## src/rtl/mastermind_pkg.sv

```systemverilog
// Shared definitions for the Mastermind scoreboard slice.
//
// Holds the game FSM state encoding, the width of peg/colour counts and the
// default game geometry, plus a helper that decides whether a red/white pair
// coming from the peg comparator is physically possible.
package mastermind_pkg;

    // Game state encoding; PLAYING is the reset/new-game state.
    typedef enum logic [1:0] {
        ST_PLAYING = 2'd0,
        ST_WON     = 2'd1,
        ST_LOST    = 2'd2
    } state_e;

    // Width of a peg count / colour value.
    localparam int PEG_W = 3;

    // Default game geometry.
    localparam int DEFAULT_PEGS        = 4;
    localparam int DEFAULT_MAX_GUESSES = 8;
    localparam int DEFAULT_BLINK_TICKS = 4;

    // A feedback pair is impossible if it reports more exact matches than
    // there are pegs, or more total matches than pegs. The sum is formed at
    // 4 bits so that 7 + 7 cannot wrap back into the legal range.
    function automatic logic fbInvalid(input logic [PEG_W-1:0] r,
                                       input logic [PEG_W-1:0] w,
                                       input int pegs);
        logic [3:0] sum;
        sum = {1'b0, r} + {1'b0, w};
        return ({1'b0, r} > 4'(pegs)) || (sum > 4'(pegs));
    endfunction

endpackage

```

## src/rtl/mastermind_blinker.sv

```systemverilog
// Blink generator for the "won" display.
//
// While en is high, a counter runs 0..BLINK_TICKS-1 and the blink output
// inverts each time the counter wraps, so blink holds each level for
// BLINK_TICKS cycles and starts low. Dropping en clears both the counter and
// the output so the next enable starts a fresh low half-period.
//
// Ports:
//   clk    - system clock
//   reset  - synchronous, active-high reset
//   en     - run enable; low clears the generator
//   blink  - blink level
module mastermind_blinker
    import mastermind_pkg::*;
#(
    parameter int BLINK_TICKS = DEFAULT_BLINK_TICKS
) (
    input  logic clk,
    input  logic reset,
    input  logic en,
    output logic blink
);

    localparam int CW = (BLINK_TICKS > 1) ? $clog2(BLINK_TICKS) : 1;
    localparam logic [CW-1:0] LAST_CNT = CW'(BLINK_TICKS - 1);

    logic [CW-1:0] cnt_q, cnt_d;
    logic          blink_q, blink_d;

    // Next-state: clear when disabled, otherwise count and toggle on wrap.
    always_comb begin
        cnt_d   = cnt_q;
        blink_d = blink_q;
        if (!en) begin
            cnt_d   = '0;
            blink_d = 1'b0;
        end else if (cnt_q == LAST_CNT) begin
            cnt_d   = '0;
            blink_d = ~blink_q;
        end else begin
            cnt_d = cnt_q + CW'(1);
        end
    end

    // State registers with synchronous reset.
    always_ff @(posedge clk) begin
        if (reset) begin
            cnt_q   <= '0;
            blink_q <= 1'b0;
        end else begin
            cnt_q   <= cnt_d;
            blink_q <= blink_d;
        end
    end

    assign blink = blink_q;

endmodule

```

## src/rtl/mastermind_scoreboard.sv

```systemverilog
// Mastermind scoreboard: downstream stage of the peg comparator.
//
// Accepts one red/white feedback pulse per scored guess, counts guesses,
// keeps a per-guess feedback history, decides win/loss and drives the game
// status, reveal and blink signals used by the HEX/LED display logic.
//
// Ports:
//   clk, reset          - clock and synchronous active-high reset
//   new_game            - one-cycle pulse restarting the game (any state)
//   result_valid        - one-cycle pulse, red/white valid
//   red, white          - exact-position and colour-only match counts
//   hist_sel            - history entry to read (combinational)
//   hist_red/white      - feedback stored in the selected entry
//   hist_valid          - selected entry was written this game
//   last_red/white      - most recently accepted feedback
//   guess_count         - accepted guesses this game
//   playing/win/lose    - one-hot game status
//   reveal              - game over, unblank the secret code
//   blink               - display blink enable
//   fb_err              - sticky flag for impossible feedback
module mastermind_scoreboard
    import mastermind_pkg::*;
#(
    parameter int MAX_GUESSES = DEFAULT_MAX_GUESSES,
    parameter int PEGS        = DEFAULT_PEGS,
    parameter int BLINK_TICKS = DEFAULT_BLINK_TICKS
) (
    input  logic             clk,
    input  logic             reset,
    input  logic             new_game,
    input  logic             result_valid,
    input  logic [PEG_W-1:0] red,
    input  logic [PEG_W-1:0] white,
    input  logic [2:0]       hist_sel,
    output logic [PEG_W-1:0] hist_red,
    output logic [PEG_W-1:0] hist_white,
    output logic             hist_valid,
    output logic [PEG_W-1:0] last_red,
    output logic [PEG_W-1:0] last_white,
    output logic [3:0]       guess_count,
    output logic             playing,
    output logic             win,
    output logic             lose,
    output logic             reveal,
    output logic             blink,
    output logic             fb_err
);

    localparam logic [PEG_W-1:0] PEGS_V      = PEG_W'(PEGS);
    localparam logic [3:0]       MAX_GUESS_V = 4'(MAX_GUESSES);

    state_e                 state_q, state_d;
    logic [3:0]             guess_count_q, guess_count_d;
    logic [PEG_W-1:0]       last_red_q, last_red_d;
    logic [PEG_W-1:0]       last_white_q, last_white_d;
    logic                   fb_err_q, fb_err_d;
    logic [PEG_W-1:0]       hist_red_q   [MAX_GUESSES];
    logic [PEG_W-1:0]       hist_red_d   [MAX_GUESSES];
    logic [PEG_W-1:0]       hist_white_q [MAX_GUESSES];
    logic [PEG_W-1:0]       hist_white_d [MAX_GUESSES];
    logic [MAX_GUESSES-1:0] hist_valid_q, hist_valid_d;

    logic blinker_en;
    logic blinker_out;

    // Game FSM and history update. new_game wins over a simultaneous result,
    // which is simply dropped. Once the game is decided, results are ignored,
    // so guess_count can never pass MAX_GUESSES. A winning guess is checked
    // before the out-of-guesses condition so a win on the last guess counts.
    always_comb begin
        state_d       = state_q;
        guess_count_d = guess_count_q;
        last_red_d    = last_red_q;
        last_white_d  = last_white_q;
        fb_err_d      = fb_err_q;
        hist_red_d    = hist_red_q;
        hist_white_d  = hist_white_q;
        hist_valid_d  = hist_valid_q;

        if (new_game) begin
            state_d       = ST_PLAYING;
            guess_count_d = '0;
            last_red_d    = '0;
            last_white_d  = '0;
            fb_err_d      = 1'b0;
            hist_valid_d  = '0;
        end else if ((state_q == ST_PLAYING) && result_valid) begin
            if (fbInvalid(red, white, PEGS)) begin
                fb_err_d = 1'b1;
            end else begin
                for (int i = 0; i < MAX_GUESSES; i++) begin
                    if (guess_count_q == 4'(i)) begin
                        hist_red_d[i]   = red;
                        hist_white_d[i] = white;
                        hist_valid_d[i] = 1'b1;
                    end
                end
                last_red_d    = red;
                last_white_d  = white;
                guess_count_d = guess_count_q + 4'd1;
                if (red == PEGS_V) begin
                    state_d = ST_WON;
                end else if (guess_count_d == MAX_GUESS_V) begin
                    state_d = ST_LOST;
                end
            end
        end
    end

    // State registers. History data is cleared only by reset; a new game
    // just drops the valid bits.
    always_ff @(posedge clk) begin
        if (reset) begin
            state_q       <= ST_PLAYING;
            guess_count_q <= '0;
            last_red_q    <= '0;
            last_white_q  <= '0;
            fb_err_q      <= 1'b0;
            hist_valid_q  <= '0;
            for (int i = 0; i < MAX_GUESSES; i++) begin
                hist_red_q[i]   <= '0;
                hist_white_q[i] <= '0;
            end
        end else begin
            state_q       <= state_d;
            guess_count_q <= guess_count_d;
            last_red_q    <= last_red_d;
            last_white_q  <= last_white_d;
            fb_err_q      <= fb_err_d;
            hist_valid_q  <= hist_valid_d;
            hist_red_q    <= hist_red_d;
            hist_white_q  <= hist_white_d;
        end
    end

    // History read port. An out-of-range index simply never matches, so it
    // reads back as an empty entry.
    always_comb begin
        hist_red   = '0;
        hist_white = '0;
        hist_valid = 1'b0;
        for (int i = 0; i < MAX_GUESSES; i++) begin
            if ((hist_sel == 3'(i)) && hist_valid_q[i]) begin
                hist_red   = hist_red_q[i];
                hist_white = hist_white_q[i];
                hist_valid = 1'b1;
            end
        end
    end

    // The blinker runs only while sitting in WON. Suppressing it on a
    // new_game edge makes sure it restarts from a clean low phase.
    assign blinker_en = (state_q == ST_WON) && !new_game;

    mastermind_blinker #(
        .BLINK_TICKS (BLINK_TICKS)
    ) u_blinker (
        .clk   (clk),
        .reset (reset),
        .en    (blinker_en),
        .blink (blinker_out)
    );

    // Status outputs: blink is steady on after a loss, pulsing after a win.
    assign playing     = (state_q == ST_PLAYING);
    assign win         = (state_q == ST_WON);
    assign lose        = (state_q == ST_LOST);
    assign reveal      = win | lose;
    assign blink       = win ? blinker_out : lose;
    assign guess_count = guess_count_q;
    assign last_red    = last_red_q;
    assign last_white  = last_white_q;
    assign fb_err      = fb_err_q;

endmodule

```

## config.mk

```make
export PLATFORM = asap7
export DESIGN_NAME = mastermind_scoreboard
export DESIGN_NICKNAME = d
export VERILOG_FILES = /design/src/rtl/mastermind_pkg.sv /design/src/rtl/mastermind_blinker.sv /design/src/rtl/mastermind_scoreboard.sv
export SDC_FILE = /design/constraint.sdc
export NUM_CORES = 1
export LEC_CHECK = 0
export ABC_AREA = 0
export BUFFER_PORTS_ARGS = -buffer_cell BUFx2_ASAP7_75t_R
export CAP_MARGIN = 20
export CORE_ASPECT_RATIO = 2
export CORE_MARGIN = 0.75
export CORE_UTILIZATION = 44
export CORNER = TC
export CTS_BUF_LIST = BUFx8_ASAP7_75t_R
export CTS_CLUSTER_DIAMETER = 30
export DETAILED_ROUTE_END_ITERATION = 10
export SLEW_MARGIN = 15
export SYNTH_ARGS = -nofsm -noshare
export SYNTH_HDL_FRONTEND = slang
export SYNTH_SLANG_ARGS = --single-unit
export TNS_END_PERCENT = 5
```

## constraint.sdc

```tcl
# times in ps, capacitances in fF
create_clock -name clk -period 340 [get_ports clk]
set_input_delay 34 -clock clk [delete_from_list [all_inputs] [get_ports clk]]
set_output_delay 34 -clock clk [all_outputs]
set_load 2 [all_outputs]
```

==> impl_metrics.yaml, run 1 <==
timing:
  skew_ps: 2.61
  slew_violations: 0
  fin_crit_sh: 0.873
  tightest_slew_ps: 114
  min_period_ps: 297
  slew_headroom: 0.644
  max_clock_freq_mhz: 3370
  finalSetupViolCount: 0
  rsz0062_at_grt: "false"
  hold_viol: 0
  setup_ws_ps: 43.1
  timing.hold.ws_ps: 21.8
  setup_tns_ps: 0
route:
  vias: 3790
  final_antenna_net_count: 0
  vias_per_cell: 7.12
  wl_m3_um: 742
  drt_iter0_markers: 77
  m4_length_um: 64
  routed_wl_mm: 1.24
  wl_per_cell_um: 2.33
  drc_errors: 0
  routed.top_layer: "M5"
  first_pass_iters: 4
  wl_m2_um: 404
placement:
  hpwl_um: 956
  dp_slack_ps: 38.4
  gp_congestion: 0.553
  port_buffers: 35
yosys:
  ys_types: 34
  syn_area_per_cell_um2: 0.138
  synth_fp_nets: 405
  ys_ff_latch: 72
  synth_ff_type: "DFFHQNx1"
  yosys.area.top_type_share: 0.389
  seq_area_frac_synth: 0.389
  ys.warnings.count: 1
  syn-cell-area_um2: 53.9
  syn-instance-count: 392
  yosys.area.top_type: "DFFHQNx1"
  synth_area_leaders: "DFFHQNx1 39%, OA211x2 8.2%, OAI21x1 6.1%"
  postSynth.asyncResetShare: 0
global_routing:
  grt_pass1_vias: 3486
  grt_pass1_wl_mm: 1.89
  grt.total_usage: 0.0959
  grt_max_degree: 43
  gr-total-overflow: 0
pwr:
  intPower_uw: 379
  power_frac_comb: 0.082
  pwr-share-seq: 0.510
  power.density_nw_per_um2: 8420
  switching_power_uw: 122
  p_sw_frac: 0.243
  clkPwrFrac: 0.408
  ir_drop_mv: 2.54
  leakagePower_nw: 54.9
final_layout:
  seqCellArea_um2: 21.0
  fillers: 621
  syn2layout_area_growth_pct: 10.5
  layout-drive-gt1-share: 0.383
  multiInputGateArea_um2: 27.8
  finish.net_count: 427
  antennaDiodeCount: 0
clocking:
  cts_tree: "built"
  htree_levels: 3
  clk_pin_slew_worst_paths_ps: 15
  clock-sinks: 72
  cts_root_buf: "BUFx8"
  clock_latency_ps: 53
  cts_setup_buffers: 0
  postCtsHoldBufs: 0
  post_cts_resized: 0
  clockBufferDepth: 2
  numCtsBuffers: 9
floorplan:
  dieHeight_um: 17.2
  die_area_um2: 160
  rows: 57
  start_util: 0.451
  ios: 36
  core_um2: 120
  die_w_um: 9.33
setup_path:
  critical_path.max_stage_delay_ps: 61
  crit_fanout: 7
  cpMaxStageDelayCell: "OR4x1"
  cp_cell_sequence: "OR4x1 > OA222x2 > NAND3x1 > BUFx2"
  crit_arrival_ps: 263
  r2r_slack_ps: 52
  end_kind: "output port"
  critPathKind: "register to output port"
  cp-start-kind: "register"
  cp_data_required_time_ps: 306
worst_hold_path:
  min_path_type: "input pin to register"
outcome:
  status: "complete, no violations"
run:
  max-cap-violations: 0
-- stage by stage --
step / instance area [um^2] / total power [mW] / cells / utilization
2_1_floorplan: 53.9 / 0.303 / 392 / -
3_3_place_gp: 57.4 / 0.305 / 517 / 0.480
3_5_place_dp: 57.4 / 0.305 / 517 / 0.480
4_1_cts: 59.6 / 0.502 / 532 / 0.498
5_1_grt: 59.6 / 0.510 / 532 / 0.498
6_report: 59.6 / 0.501 / 532 / 0.498
-- cells in the final DEF (no fill, tap or decap), types with 5 or more instances in the layout --
master	Yosys	routed
OR4x1	23	23
INVx1	43	44
BUFx2	21	35
AOI221x1	6	6
NAND2x1	10	10
AOI21x1	9	9
NOR2x1	12	12
OA211x2	38	38
AO21x1	21	21
OR3x1	13	13
AND2x2	9	9
DFFHQNx1	72	72
BUFx8	0	11
OR2x2	22	22
BUFx3	3	6
OR5x1	5	5
OA222x2	12	12
OA21x2	5	5
NAND3x1	7	7
OAI21x1	28	28
OA22x2	6	6
-- critical path, delay by kind of cell, from the launching register on --
family | cells | cell delay, ps
buffers and inverters | 1 | 24
AND/OR/NAND/NOR | 2 | 80
AO/OA/AOI/OAI | 1 | 45
flip-flops | 1 | 57
-- cells in the mapped netlist (all sizes together), types with 3 or more instances --
library cell   n
OR2           22
AOI221         6
INV           43
OA222         12
OA211         38
NOR2          13
OR3           14
DFFHQN        72
OR4           23
NOR3           3
OA22           6
AOI21          9
NAND3          7
AO21          25
OR5            5
OA21           5
NAND2         10
AND3           3
BUF           32
AND4           3
AND2           9
OAI21         28
-- sequential cells by signal, summed over array words and instances, names as in the netlist --
| signal | count |
|---|---|
| state_q | 2 |
| u_blinker.cnt_q | 2 |
| guess_count | 4 |
| fb_err | 1 |
| hist_valid_q | 8 |
| last_white | 3 |
| last_red | 3 |
| hist_red_q | 24 |
| u_blinker.blink | 1 |
| hist_white_q | 24 |
-- final timing paths --
check                                  endpoint  depth (start not counted)            start
worst max-delay path              hist_white[0]                          4  hist_valid_q[0]
worst min-delay path                     fb_err                          3     result_valid
worst max register to register  hist_white_q[2]                          4   guess_count[0]
worst min register to register  hist_valid_q[6]                          1  hist_valid_q[6]
-- power by group through the flow --
stage / sequential (mW) / clock (mW) / combinational, mW
floorplan: 0.263 / 0 / 0.0396
global placement: 0.264 / 0 / 0.0409
detailed placement: 0.264 / 0 / 0.0411
CTS: 0.256 / 0.205 / 0.0412
global route: 0.255 / 0.212 / 0.0429
finish: 0.256 / 0.205 / 0.0412
-- layout make-up --
type                    instances  area share
inverters                      43      0.0316
multi-input cells             245       0.467
well taps                     114      0.0558
clock inverters                 4     0.00416
flip-flops and latches         72       0.352
repair buffers                 43      0.0565
clock buffers                  11      0.0323
-- metal layers --
metal / GRT usage / vias up
M1: - / 1468
M2: 0.172 / 2136
M3: 0.236 / 156
M4: 0.0212 / 30
M5: 0.0272 / 0
M6: 0 / 0
M7: 0 / -
-- cell families after synthesis --
logic type | count (synthesis) | share of synthesized area
AOI/OAI and AO/OA | 132 | 0.302
xor gates and xnor gates | 1 | 0.00297
and+or+nand+nor | 112 | 0.211
DFF | 72 | 0.389
buffers and inverters | 75 | 0.0946
(Power assumes the default switching activity.)
==> inputs of run 2 (changes only) <==
Settings changed: CORE_UTILIZATION 44 to 49, PLACE_DENSITY from default to 0.72, SKIP_CTS_REPAIR_TIMING from default to 1.
Clock period 340 ps to 260 ps, I/O delays scaled along.
==> impl_metrics.yaml, run 2 (synthesized netlist as in run 1, its figures left out) <==
outcome:
  status: "finished with violations"
  violations: "setup timing"
clocking:
  htree_levels: 3
  clk_pin_slew_worst_paths_ps: 16
  cts_tree: "built"
  cts_root_buf: "BUFx8"
  clock-sinks: 72
  clock_latency_ps: 53
  clockBufferDepth: 2
  numCtsBuffers: 9
final_layout:
  layout-drive-gt1-share: 0.456
  antennaDiodeCount: 0
  syn2layout_area_growth_pct: 17.8
  layout.core_utilization: 0.589
  final_cell_mix: "72 x DFFHQNx1, 45 x BUFx3, 43 x INVx1"
  final_common_cell: "DFFHQNx1"
  finish.net_count: 464
  top_regs: "hist_red_q (24), hist_white_q (24), hist_valid_q (8)"
setup_path:
  r2r-start: "guess_count[1]"
  cp_cell_sequence: "OR4x2 > OA222x2 > NAND3x1 > BUFx3"
  end_kind: "output port"
  crit_arrival_ps: 250
  cp-start-kind: "register"
  cp_data_required_time_ps: 234
  crit_fanout: 7
  cpMaxStageDelayCell: "OR4x2"
  critical_path.max_stage_delay_ps: 59
  worstSetupStartpoint: "hist_valid_q[3]"
  critPathKind: "register to output port"
  critPathBufInv: 1
  r2r_slack_ps: 9
  cp_top_family: "simple AND/OR/NAND/NOR gates"
route:
  wl_per_cell_um: 2.07
  vias_per_cell: 6.97
  drt_iter0_markers: 59
  first_pass_iters: 4
  final_antenna_net_count: 0
  routed_wl_mm: 1.17
  drc_errors: 0
  vias: 3930
global_routing:
  grt_use_m4: 0.0248
  grt_max_degree: 43
  grt_pass1_wl_mm: 1.83
  gr-usage-m3: 0.244
  grt_pass1_vias: 3752
  gr-total-overflow: 0
  grt_use_m2: 0.183
  grt.total_usage: 0.103
  grt.busiest_layer: "M3"
floorplan:
  ios: 36
  rows: 54
  start_util: 0.500
  core_um2: 108
  dieHeight_um: 16.3
  die_area_um2: 146
  die_w_um: 8.92
timing:
  hold_viol: 0
  min_period_ps: 276
  slew_headroom: 0.672
  rsz0062_at_grt: "true"
  fin_crit_sh: 1.06
  tightest_slew_ps: 105
  finalSetupViolCount: 6
  slew_violations: 0
  max_clock_freq_mhz: 3620
  skew_ps: 2.52
  setup_ws_ps: -16.5
placement:
  port_buffers: 35
  dp_slack_ps: 1.73
  hpwl_um: 911
  gp_congestion: 0.593
pwr:
  power.density_nw_per_um2: 10800
  p_total_uw: 686
  leakagePower_nw: 63.0
  ir_drop_mv: 2.85
worst_hold_path:
  min_path_type: "input pin to register"
  hp-start: "reset"
run:
  max-cap-violations: 0
## run 2: cell types whose count changed in the layout (fill, tap and decap cells not counted), sizes merged
cell and change:
INV -1, BUF +39
## run 2: final timing paths
path	cells past startpoint	endpoint
max	4	hist_white[0]
min	2	hist_white_q[12]
max reg2reg	5	hist_white_q[10]
min reg2reg	1	hist_valid_q[0]
## run 2: worst register-to-register path: stages (launching register included)
cell,delay (ps)
DFFHQNx1,71
NAND2x1,24
OR5x1,68
BUFx6f,29
OA211x2,31
AO21x1,23
## run 2: area by class of cell
cell class	instances	area [um^2]
repair buffers	80	6.93
clock buffers	13	2.27
fillers	584	44.3
clock inverters	3	0.175
flip-flops and latches	72	21.0
well taps	108	3.15
multi-input cells	245	28.1
inverters	43	1.90
## run 2: per-stage QoR
stage	cells	hold slack (ps)	instance area (um^2)	setup TNS, ps
after floorplan	392	48.8	54.1	0
after global placement	544	52.1	60.5	0
after detailed placement	544	53.0	60.5	0
after CTS	560	5.61	62.9	-166
after global routing	564	7.40	63.5	-124
final	564	7.24	63.5	-87.0
## run 2: metal layers
layer / vias up / wire (um)
M3: 171 / 683
M6: 0 / 0
M7: - / 0
M2: 2185 / 369
M4: 33 / 67
M5: 0 / 47
M1: 1541 / -
## run 2: report_power, final
part | switching, mW | internal [mW]
combinational | 0.0384 | 0.0228
clock | 0.119 | 0.172
sequential | 0.00162 | 0.332
==> inputs of run 3 (changes only) <==
Settings changed: PLACE_DENSITY 0.72 to 0.81.
==> impl_metrics.yaml, run 3 (synthesized netlist as in run 1, its figures left out) <==
clocking:
  cts_root_buf: "BUFx8"
  clock-sinks: 72
  clock_latency_ps: 53
  clockBufferDepth: 2
  clk_pin_slew_worst_paths_ps: 15
  numCtsBuffers: 9
  htree_levels: 3
  cts_tree: "built"
route:
  wl_per_cell_um: 2.20
  vias_per_cell: 7.05
  vias: 3840
  final_antenna_net_count: 0
  routed_wl_mm: 1.20
  drc_errors: 0
  first_pass_iters: 4
  drt_iter0_markers: 65
floorplan:
  die_area_um2: 146
  rows: 54
  start_util: 0.500
  ios: 36
  core_um2: 108
  dieHeight_um: 16.3
  die_w_um: 8.92
setup_path:
  end_kind: "output port"
  critPathKind: "register to output port"
  crit_fanout: 7
  r2r-start: "guess_count[1]"
  cp_data_required_time_ps: 234
  cp-start-kind: "register"
  crit_arrival_ps: 255
  worstSetupStartpoint: "hist_valid_q[4]"
global_routing:
  grt.total_usage: 0.107
  grt_max_degree: 43
  grt_pass1_vias: 3737
  grt_pass1_wl_mm: 1.88
  gr-total-overflow: 0
timing:
  rsz0062_at_grt: "true"
  slew_headroom: 0.653
  tightest_slew_ps: 111
  min_period_ps: 281
  slew_violations: 0
  setup_ws_ps: -21.2
  fin_crit_sh: 1.08
  hold_viol: 0
  timing.hold.ws_ps: 10.1
  max_clock_freq_mhz: 3560
  skew_ps: 2.76
  setup_tns_ps: -103
  finalSetupViolCount: 6
placement:
  port_buffers: 35
  hpwl_um: 953
  gp_congestion: 0.592
outcome:
  status: "finished with violations"
  violations: "setup timing"
final_layout:
  syn2layout_area_growth_pct: 14.0
  finish.net_count: 447
  top_regs: "hist_red_q (24), hist_white_q (24), hist_valid_q (8)"
  final_cell_mix: "71 x DFFHQNx1, 46 x INVx1, 38 x OA211x2"
  final_common_cell: "DFFHQNx1"
  layout-drive-gt1-share: 0.426
  antennaDiodeCount: 0
pwr:
  leakagePower_nw: 58.8
  ir_drop_mv: 3.14
  power.density_nw_per_um2: 10400
  p_total_uw: 638
run:
  max-cap-violations: 0
worst_hold_path:
  hp-start: "white[1]"
  min_path_type: "input pin to register"
-- run 3: final timing paths --
kind,endpoint,cells after the start,slack [ps]
setup / recovery,hist_red[0],4,-21
hold / removal,last_white[1],2,10
setup reg to reg,hist_white_q[11],4,0.06
hold reg to reg,hist_valid_q[0],1,54
-- run 3: power by group --
group          internal, mW  total, mW  switching [mW]  leakage [nW]
registers             0.333      0.335         0.00175          15.8
logic                0.0208     0.0591          0.0383          40.5
clock network         0.133      0.244           0.111          2.52
-- run 3: layout make-up --
type	count	area [um^2]
fill	548	46.4
tap	108	3.15
multi-input combinational	245	28.1
clock inverter	4	0.190
clock buffer	10	1.75
sequential	72	21.0
inverter	43	1.88
timing repair buffer	63	5.42
-- run 3: through the flow --
stage          worst slack, ps  utilization  instances  cell area, um^2
3_5_place_dp             -13.5        0.549        530             59.3
4_1_cts                  -27.1        0.567        544             61.2
6_report                 -21.2        0.570        545             61.5
2_1_floorplan             5.21            -        392             54.1
5_1_grt                  -25.7        0.570        545             61.5
3_3_place_gp             -8.51        0.549        530             59.3
-- run 3: per-layer routing --
metal	up-vias	track usage	wire (um)
M7	-	0	0
M6	0	0	0
M5	0	0.0535	69
M4	48	0.0222	77
M3	206	0.261	713
M2	2081	0.172	340
M1	1505	-	-
-- run 3: worst max-delay path: stages (launching register included) --
cell and delay [ps]:
DFFHQNx1 57, OR4x2 58, OA222x2 42, NAND3x1 20
BUFx2 25
